<file path="config.mk">
export PLATFORM = ihp-sg13g2
export DESIGN_NAME = dmem_sized
export DESIGN_NICKNAME = d
export VERILOG_FILES = /design/src/rtl/dmem_pkg.sv /design/src/rtl/dmem_lane_align.sv /design/src/rtl/dmem_sized.sv
export SDC_FILE = /design/constraint.sdc
export NUM_CORES = 2
export LEC_CHECK = 0
export BUFFER_PORTS_ARGS = -buffer_cell sg13g2_buf_2
export CORE_MARGIN = 18
export CORE_UTILIZATION = 32
export DETAILED_ROUTE_END_ITERATION = 12
export SLEW_MARGIN = 10
export SYNTH_ARGS = -nofsm -noshare
export SYNTH_HDL_FRONTEND = slang
export SYNTH_SLANG_ARGS = --single-unit
</file>
<file path="constraint.sdc">
create_clock -name clk -period 1.6 [get_ports clk]
set_input_delay 0.08 -clock clk [delete_from_list [all_inputs] [get_ports clk]]
set_output_delay 0.08 -clock clk [all_outputs]
set_load 0.01 [all_outputs]
</file>
<file path="src/rtl/dmem_pkg.sv">
`default_nettype none
// ------------------------------------------------------------------
// dmem_pkg: shared size codes, error codes and state encoding. Rev 1.0
// ------------------------------------------------------------------
package dmem_pkg;

  localparam logic [1:0] SZ_BYTE = 2'd0;
  localparam logic [1:0] SZ_HALF = 2'd1;
  localparam logic [1:0] SZ_WORD = 2'd2;
  localparam logic [1:0] SZ_BAD  = 2'd3;

  localparam logic [1:0] ERR_NONE     = 2'd0;
  localparam logic [1:0] ERR_MISALIGN = 2'd1;
  localparam logic [1:0] ERR_CONFLICT = 2'd2;
  localparam logic [1:0] ERR_SIZE     = 2'd3;

  typedef enum logic [0:0] {
    INIT = 1'b0,
    RUN  = 1'b1
  } state_t;

endpackage
`default_nettype wire

</file>
<file path="src/rtl/dmem_lane_align.sv">
`default_nettype none
// ------------------------------------------------------------------
// dmem_lane_align: store lane enables/replication, load extraction. Rev 1.0
// ------------------------------------------------------------------
module dmem_lane_align
  import dmem_pkg::*;
(
  input  logic [1:0]  size,
  input  logic [1:0]  addr_lo,
  input  logic        sign_ext,
  input  logic [31:0] wr_data,
  input  logic [31:0] rd_word,
  output logic [3:0]  byte_en,
  output logic [31:0] wr_lanes,
  output logic [31:0] rd_result
);

  logic [7:0]  sel_byte;
  logic [15:0] sel_half;

  always_comb begin
    sel_byte = rd_word[7:0];
    case (addr_lo)
      2'd0:    sel_byte = rd_word[7:0];
      2'd1:    sel_byte = rd_word[15:8];
      2'd2:    sel_byte = rd_word[23:16];
      default: sel_byte = rd_word[31:24];
    endcase
    sel_half = addr_lo[1] ? rd_word[31:16] : rd_word[15:0];
  end

  // Store data is replicated across lanes so the byte enables alone pick the target.
  always_comb begin
    byte_en   = 4'b0000;
    wr_lanes  = wr_data;
    rd_result = rd_word;
    case (size)
      SZ_BYTE: begin
        byte_en   = 4'b0001 << addr_lo;
        wr_lanes  = {4{wr_data[7:0]}};
        rd_result = {{24{sign_ext & sel_byte[7]}}, sel_byte};
      end
      SZ_HALF: begin
        byte_en   = addr_lo[1] ? 4'b1100 : 4'b0011;
        wr_lanes  = {2{wr_data[15:0]}};
        rd_result = {{16{sign_ext & sel_half[15]}}, sel_half};
      end
      SZ_WORD: begin
        byte_en   = 4'b1111;
        wr_lanes  = wr_data;
        rd_result = rd_word;
      end
      default: begin
        byte_en   = 4'b0000;
        wr_lanes  = wr_data;
        rd_result = rd_word;
      end
    endcase
  end

endmodule
`default_nettype wire

</file>
<file path="src/rtl/dmem_sized.sv">
`default_nettype none
// ------------------------------------------------------------------
// dmem_sized: sized byte-lane data memory; DMEM_CLEAR_EN zero-fills on INIT. Rev 1.0
// ------------------------------------------------------------------
module dmem_sized
  import dmem_pkg::*;
#(
  parameter int DEPTH = 128,
  localparam int ADDR_W = $clog2(DEPTH) + 2
) (
  input  logic              clk,
  input  logic              rst,
  input  logic              mem_wr,
  input  logic              mem_rd,
  input  logic [ADDR_W-1:0] addr,
  input  logic [1:0]        size,
  input  logic              sign_ext,
  input  logic [31:0]       wr_data,
  output logic              ready,
  output logic [31:0]       read_data,
  output logic              rd_valid,
  output logic              err,
  output logic [1:0]        err_code
);

  localparam int WORD_W = ADDR_W - 2;

  state_t state, state_n;

  logic [WORD_W-1:0] word_idx;
  logic              req, misaligned, accept, do_write, do_read;
  logic [1:0]        req_code;
  logic [3:0]        lane_be, mem_be;
  logic [31:0]       lane_wdata, mem_wdata, rd_word, rd_result;
  logic [WORD_W-1:0] mem_widx;
  logic              mem_we;

  assign word_idx = addr[ADDR_W-1:2];
  assign ready    = (state == RUN);

`ifdef DMEM_CLEAR_EN
  localparam logic [WORD_W-1:0] LAST_WORD = WORD_W'(DEPTH - 1);
  logic [WORD_W-1:0] init_cnt;

  always_ff @(posedge clk or posedge rst) begin
    if (rst)
      init_cnt <= '0;
    else if (state == INIT)
      init_cnt <= init_cnt + 1'b1;
  end
`endif

  always_ff @(posedge clk or posedge rst) begin
    if (rst)
      state <= INIT;
    else
      state <= state_n;
  end

  always_comb begin
    state_n = state;
    case (state)
`ifdef DMEM_CLEAR_EN
      INIT:    if (init_cnt == LAST_WORD) state_n = RUN;
`else
      INIT:    state_n = RUN;
`endif
      RUN:     state_n = RUN;
      default: state_n = INIT;
    endcase
  end

  assign req        = ready && (mem_wr || mem_rd);
  assign misaligned = ((size == SZ_HALF) && addr[0]) ||
                      ((size == SZ_WORD) && (addr[1:0] != 2'b00));

  always_comb begin
    req_code = ERR_NONE;
    if (mem_wr && mem_rd)
      req_code = ERR_CONFLICT;
    else if (size == SZ_BAD)
      req_code = ERR_SIZE;
    else if (misaligned)
      req_code = ERR_MISALIGN;
  end

  assign accept   = req && (req_code == ERR_NONE);
  assign do_write = accept && mem_wr;
  assign do_read  = accept && mem_rd;

  dmem_lane_align u_lane_align (
    .size      (size),
    .addr_lo   (addr[1:0]),
    .sign_ext  (sign_ext),
    .wr_data   (wr_data),
    .rd_word   (rd_word),
    .byte_en   (lane_be),
    .wr_lanes  (lane_wdata),
    .rd_result (rd_result)
  );

`ifdef DMEM_CLEAR_EN
  always_comb begin
    mem_we    = do_write;
    mem_be    = lane_be;
    mem_widx  = word_idx;
    mem_wdata = lane_wdata;
    if (state == INIT) begin
      mem_we    = 1'b1;
      mem_be    = 4'b1111;
      mem_widx  = init_cnt;
      mem_wdata = '0;
    end
  end
`else
  assign mem_we    = do_write;
  assign mem_be    = lane_be;
  assign mem_widx  = word_idx;
  assign mem_wdata = lane_wdata;
`endif

  // Writes land at the request edge, so a load one cycle later sees the new data.
  for (genvar k = 0; k < 4; k++) begin : g_lane
    logic [7:0] bank [DEPTH];

    always_ff @(posedge clk) begin
      if (mem_we && mem_be[k])
        bank[mem_widx] <= mem_wdata[8*k +: 8];
    end

    assign rd_word[8*k +: 8] = bank[word_idx];
  end

  always_ff @(posedge clk or posedge rst) begin
    if (rst) begin
      rd_valid  <= 1'b0;
      err       <= 1'b0;
      err_code  <= ERR_NONE;
      read_data <= '0;
    end else begin
      rd_valid <= do_read;
      err      <= req && (req_code != ERR_NONE);
      err_code <= req ? req_code : ERR_NONE;
      if (do_read)
        read_data <= rd_result;
    end
  end

endmodule
`default_nettype wire

</file>
---- Word-level counts from Yosys, hierarchy flattened ----
Memories as Yosys holds them, arrays and structs flattened.
Cells that the tools add are included.
word-level totals
  bits in registers ....................... 37
  bits in latches ......................... 0
  RAM bits ................................ 4096
  bits in read-only memories .............. 0
  input port bits ......................... 48
  output and inout bits ................... 37
  logic and storage cells ................. 54
  memories ................................ 4
memory list
  name            words  bits a word  read ports  clocked after Yosys merged registers in  wr ports  line               RTL
  g_lane[0].bank  128    8            1           0                                        1         dmem_sized.sv:124  logic [7:0] bank [DEPTH];
  g_lane[1].bank  128    8            1           0                                        1         dmem_sized.sv:124
  g_lane[2].bank  128    8            1           0                                        1         dmem_sized.sv:124
  g_lane[3].bank  128    8            1           0                                        1         dmem_sized.sv:124
cells by class
  add/sub/neg operators ................... 0
  $mul .................................... 0
  div/mod/pow operators ................... 0
  $lt $le $gt $ge ......................... 0
  equality and inequality tests ........... 5
  shifts and indexed selects .............. 1
  muxes and demuxes ....................... 18
  bitwise gates (word level) .............. 2
  reductions and logical operators ........ 19
operators by type and width
  kind                   count
  $pmux W32 S2           2
  $pmux W8 S3            1
  $mux W16               1
  $logic_and A1 B1 Y1    12
  $pmux W4 S3            1
  $mux W1                9
  $eq A2 B2 Y1 const B   3
  $logic_not A2 Y1       3
  $mux W2                3
  $eq A2 B1 Y1 const B   2
  $mux W4                1
  $reduce_bool A2 Y1     2
  $shl A1 B2 Y4 const A  1
  $and A1 B1 Y1          2
  $logic_or A1 B1 Y1     2

---- Depth between registers and ports, before layout ----
  depth after elaboration ................. 12
  depth in mapped cells ................... 17
  gate-level depth less buffers ........... 9

---- By module ----
Synthesis repeated with hierarchy kept, for this count alone.
second synthesis, totals
  cells, all modules ...................... 14547
  area total of the unflattened synthesis .. 361796.6 µm²
by module, submodules not included
  module           instances  cells an instance  area an instance (µm²)  sequential area each (µm²)
  dmem_sized       1          14338              359714.3                202470.7
  dmem_lane_align  1          209                2082.3                  0.0

---- Worst setup path after synthesis ----
Ideal clock, no wire load.
  kind .................................... input to register
  from .................................... input addr[2]
  to ...................................... register read_data[6]
  library setup time ...................... 0.128 ns
  arrival time ............................ 1.545 ns
  data required time ...................... 1.472 ns
  path slack .............................. -0.074 ns
  cell stages on the path ................. 15
  path buffers ............................ 6
  cell sequence ........................... buf_16 > buf_16 > buf_16 > buf_16 > buf_16 > buf_16 > mux2_1 > a22oi_1 > nand4_1 > a22oi_1 > nand4_1 > or4_1 > a22oi_1 > and3_1 > a22oi_1
between the ends
  word-level cells in the longest chain between the ends .. 3
  elaborated cells between the ends (all ways) .. 7
  those cells by class .................... mux: 3; memory: 4
ends and longest elaborated chain
  element                                  line                                          RTL
  from (decl)                              dmem_sized.sv:15                              input logic [ADDR_W-1:0] addr,
  $mem_v2 Z128 W8                          -
  $pmux W8 S3 or $mux W16 (tied branches)  dmem_lane_align.sv:23, dmem_lane_align.sv:29
  $pmux W32 S2 (*)                         dmem_lane_align.sv:37                         case (size)
  to (signal assigned)                     dmem_sized.sv:145                             read_data <= rd_result;
  to (decl)                                dmem_sized.sv:20                              output logic [31:0] read_data,
Mark *: on every way between the ends. The rest lies on a longest branch, timed or not.
A chain may end at the register's enable or synchronous reset.

---- Worst setup path after layout ----
  from .................................... input addr[3]
  to ...................................... register read_data[20]
between the ends
  word-level cells in the longest chain between the ends .. 4
  elaborated cells between the ends (all ways) .. 9
  those cells by class .................... mux: 3; bitwise: 2; memory: 4
ends and longest elaborated chain
  element                                  line
  $mem_v2 Z128 W8                          -
  $pmux W8 S3 or $mux W16 (tied branches)  dmem_lane_align.sv:23, dmem_lane_align.sv:29
  $and A1 B1 Y1 (on tied branches)         dmem_lane_align.sv:41, dmem_lane_align.sv:46
  $pmux W32 S2 (*)                         dmem_lane_align.sv:37
Marks and branches as above.

==> results.py <==
metrics = {
    "place": {
        "portBuffers": 84,
        "pre_cts_ws_ns": -1.78,
        "gp_congestion": 0.537,
        "hpwlAfterDp_mm": 807,
    },
    "timing": {
        "tightest_slew_ns": 0.587,
        "final_max_slew_viol_count": 0,
        "fin_crit_sh_pct": 151,
        "grt_setup_unrepaired": "yes",
        "finalHoldViolCount": 0,
        "finalSetupViolations": 3997,
        "maxSlewHeadroom_pct": 76.6,
        "drv_fanout": 5,
        "fin_worst_skew_ns": 0.0342,
        "period_needed_ns": 2.42,
        "max_freq_mhz": 413,
        "final.setup.worst_slack_ns": -0.822,
    },
    "route": {
        "wl_mm": 1030,
        "firstDrtPassIters": 6,
        "antenna_left": 0,
        "drc": 0,
        "vias": 175000,
        "drt_iter0_drc": 13700,
        "wire_per_inst_um": 36.6,
        "routed_via_density": 6.20,
    },
    "setup_path": {
        "criticalPathCategory": "primary input to register",
        "cp.arrival_ns": 2.89,
        "critPathCaptureType": "register",
        "crit_fanout": 8,
        "cp.required_ns": 2.06,
        "critPathLaunchType": "primary input",
    },
    "status": {
        "violations": "fanout limit, setup timing",
        "status": "finished, violations left",
    },
    "clock_tree": {
        "cts_made_buffers": 714,
        "cts_buffer_depth": 5,
        "clock_latency_ns": 0.60,
        "cts_tree": "done",
        "cts.sinks": 4133,
        "cts.reportedPaths.clkPinSlew_ns": 0.03,
        "h-tree-depth": 7,
        "clockRootBuffer": "buf_16",
    },
    "logic_synthesis": {
        "synthXorXnorAreaFrac_pct": 0,
        "ys_seq_elements": 4133,
        "synth_ff_type": "dfrbpq_1",
        "synth.most_common_cell": "dfrbpq_1",
        "synth_comb_area_leader": "compound AO/OA/AOI/OAI gates",
        "synth_top_area_cell": "dfrbpq_1",
        "ys_seq_area_share_pct": 56.2,
        "synth_cells": 18900,
        "yosysUniqueCellTypes": 36,
        "synth_area_leaders": "dfrbpq_1, o21ai_1, mux2_1, nand2_1, a22oi_1",
        "ys_warn_count": 1,
        "synth_compound_area_share_pct": 14.3,
        "synthTopCellsByCount": "dfrbpq_1, nand2_1, o21ai_1",
        "syn_area_um2": 360000,
        "synthSimpleGateAreaFrac_pct": 13.1,
        "synth_top_area_share_pct": 56.2,
        "muxShareOfSynthArea_pct": 7.43,
        "avgSynthCellArea_um2": 19.1,
    },
    "min_path": {
        "hold_path.class": "register to register",
    },
    "grt": {
        "antenna_found_initial": 41,
        "grt_use_metal2_pct": 24.1,
        "grt_util_all_layers_pct": 10.6,
        "grt.busiest_layer": "Metal2",
        "grt-ovfl-total": 0,
        "grt_use_metal3_pct": 17.7,
        "grt_max_degree": 17,
        "grt_pass1_wl_mm": 1440,
        "grt_use_metal4_pct": 0.874,
        "grt_pass1_vias": 170000,
    },
    "floorplanning": {
        "io_pins": 85,
        "num_rows": 280,
        "fp.dieArea_um2": 1200000,
        "die_x_mm": 1.10,
        "start_util_pct": 32.1,
        "die_y_mm": 1.10,
        "core-area_um2": 1120000,
        "nWellTaps": 0,
    },
    "layout": {
        "fin_util_pct": 42.4,
        "fillCellCount": 65600,
        "fin_nets": 28200,
        "area_delta_synth_final_pct": 32.0,
        "drive_gt1_share_pct": 15.3,
    },
    "pwr": {
        "power_density_nw_per_um2": 533,
        "vdd_ir_drop_max_mv": 43.0,
        "leakagePower_uw": 44.1,
    },
    "flow_run": {
        "drv_cap": 0,
    },
}
==> registers in the layout, indices dropped and copies added (netlist names) <==
| name | cells |
|---|---|
| rd_valid | 1 |
| err_code | 2 |
| read_data | 32 |
| g_lane.bank | 4096 |
| err | 1 |
| ready | 1 |
==> cells in the final DEF (no fill, tap or decap), types with 52 or more instances in the layout <==
cell	instances
nand4_1	367
nor2_1	402
dlygate4sd3_1	52
nand3_1	868
a21o_1	81
buf_1	3309
and2_1	381
a22oi_1	1427
buf_8	899
nor2_2	58
nand2b_1	118
inv_1	58
a221oi_1	212
tiehi	4097
buf_4	1304
a21oi_1	478
dfrbpq_1	4128
buf_2	903
o21ai_1	2997
nand2_1	2949
nor2b_1	325
buf_16	959
mux2_1	1408
nand2_2	89
==> timing repair <==
action,CTS,global route
endpoints found under the setup margin,2576,3863
resized for setup,485,277
hold endpoints to repair,1644,0
pin swaps,249,130
setup buffers,195,90
hold buffers,52,0
==> through the flow <==
| stage | instance area, µm² | hold WS [ns] | cells | TNS (ns) | power, µW |
|---|---|---|---|---|---|
| 2_1_floorplan | 390000 | 0.247 | 23000 | -0.834 | 148000 |
| 3_3_place_gp | 433000 | 0.270 | 27100 | -2416.16 | 155000 |
| 3_5_place_dp | 433000 | 0.274 | 27100 | -2455.60 | 155000 |
| 4_1_cts | 473000 | 0.00936 | 28100 | -100.03 | 253000 |
| 5_1_grt | 476000 | 0.0631 | 28200 | -473.78 | 258000 |
| 6_report | 476000 | 0.278 | 28200 | -474.30 | 254000 |
==> layout make-up <==
cell class	count	area (µm²)	share of cell area (%)
clock buffers	719	32600	6.86
flip-flops and latches	4133	202000	42.6
diodes	19	103	0.0217
tie cells	4097	29700	6.25
inverters	62	354	0.0744
clock inverters	2	12.7	0.00267
repair buffers	6707	84100	17.7
multi-input cells	12400	126000	26.6
==> routing by layer <==
metal | vias to the layer above | part of all wire [%] | wire (µm)
Metal1 | 84300 | - | -
Metal2 | 82700 | 47 | 480000
Metal3 | 7460 | 45 | 466000
Metal4 | 326 | 7.4 | 76800
Metal5 | - | 0.92 | 9480
==> final timing paths <==
kind                                         from                   end  slack (ns)  depth (start not counted)
setup / recovery                          addr[3]         read_data[20]       -0.82                         19
max in group asynchronous                     rst         read_data[29]        0.49                          6
min in group asynchronous                     rst                 ready        0.55                          4
setup reg to reg           g_lane[1].bank[102][1]          read_data[1]       -0.73                         12
hold reg to reg              g_lane[2].bank[2][2]  g_lane[2].bank[2][2]        0.28                          2
hold / removal               g_lane[2].bank[2][2]  g_lane[2].bank[2][2]        0.28                          2
==> worst max-delay path, stage by stage <==
cell and delay (ns):
buf_8 0.08, buf_16 0.08, buf_4 0.11, nand2b_2 0.08, nor2_2 0.06, buf_1 0.07
buf_1 0.06, buf_1 0.06, buf_2 0.21, buf_1 0.21, buf_4 0.16, a22oi_1 0.10
nand4_1 0.35, a22oi_1 0.28, nand3_1 0.36, o21ai_1 0.22, buf_4 0.14, and2_1 0.09
a22oi_1 0.06
==> power by group <==
part	switching (µW)	internal [µW]
Clock	33400	65400
Sequential	747	141000
Combinational	7930	4780
Total	42100	211000
==> kinds of logic after synthesis <==
family,Yosys count
compound gates,5223
simple gates,5766
flops,4133
mux,1440
other cells,1
buf+inv,2352
Power figures use the tool's default switching activity.
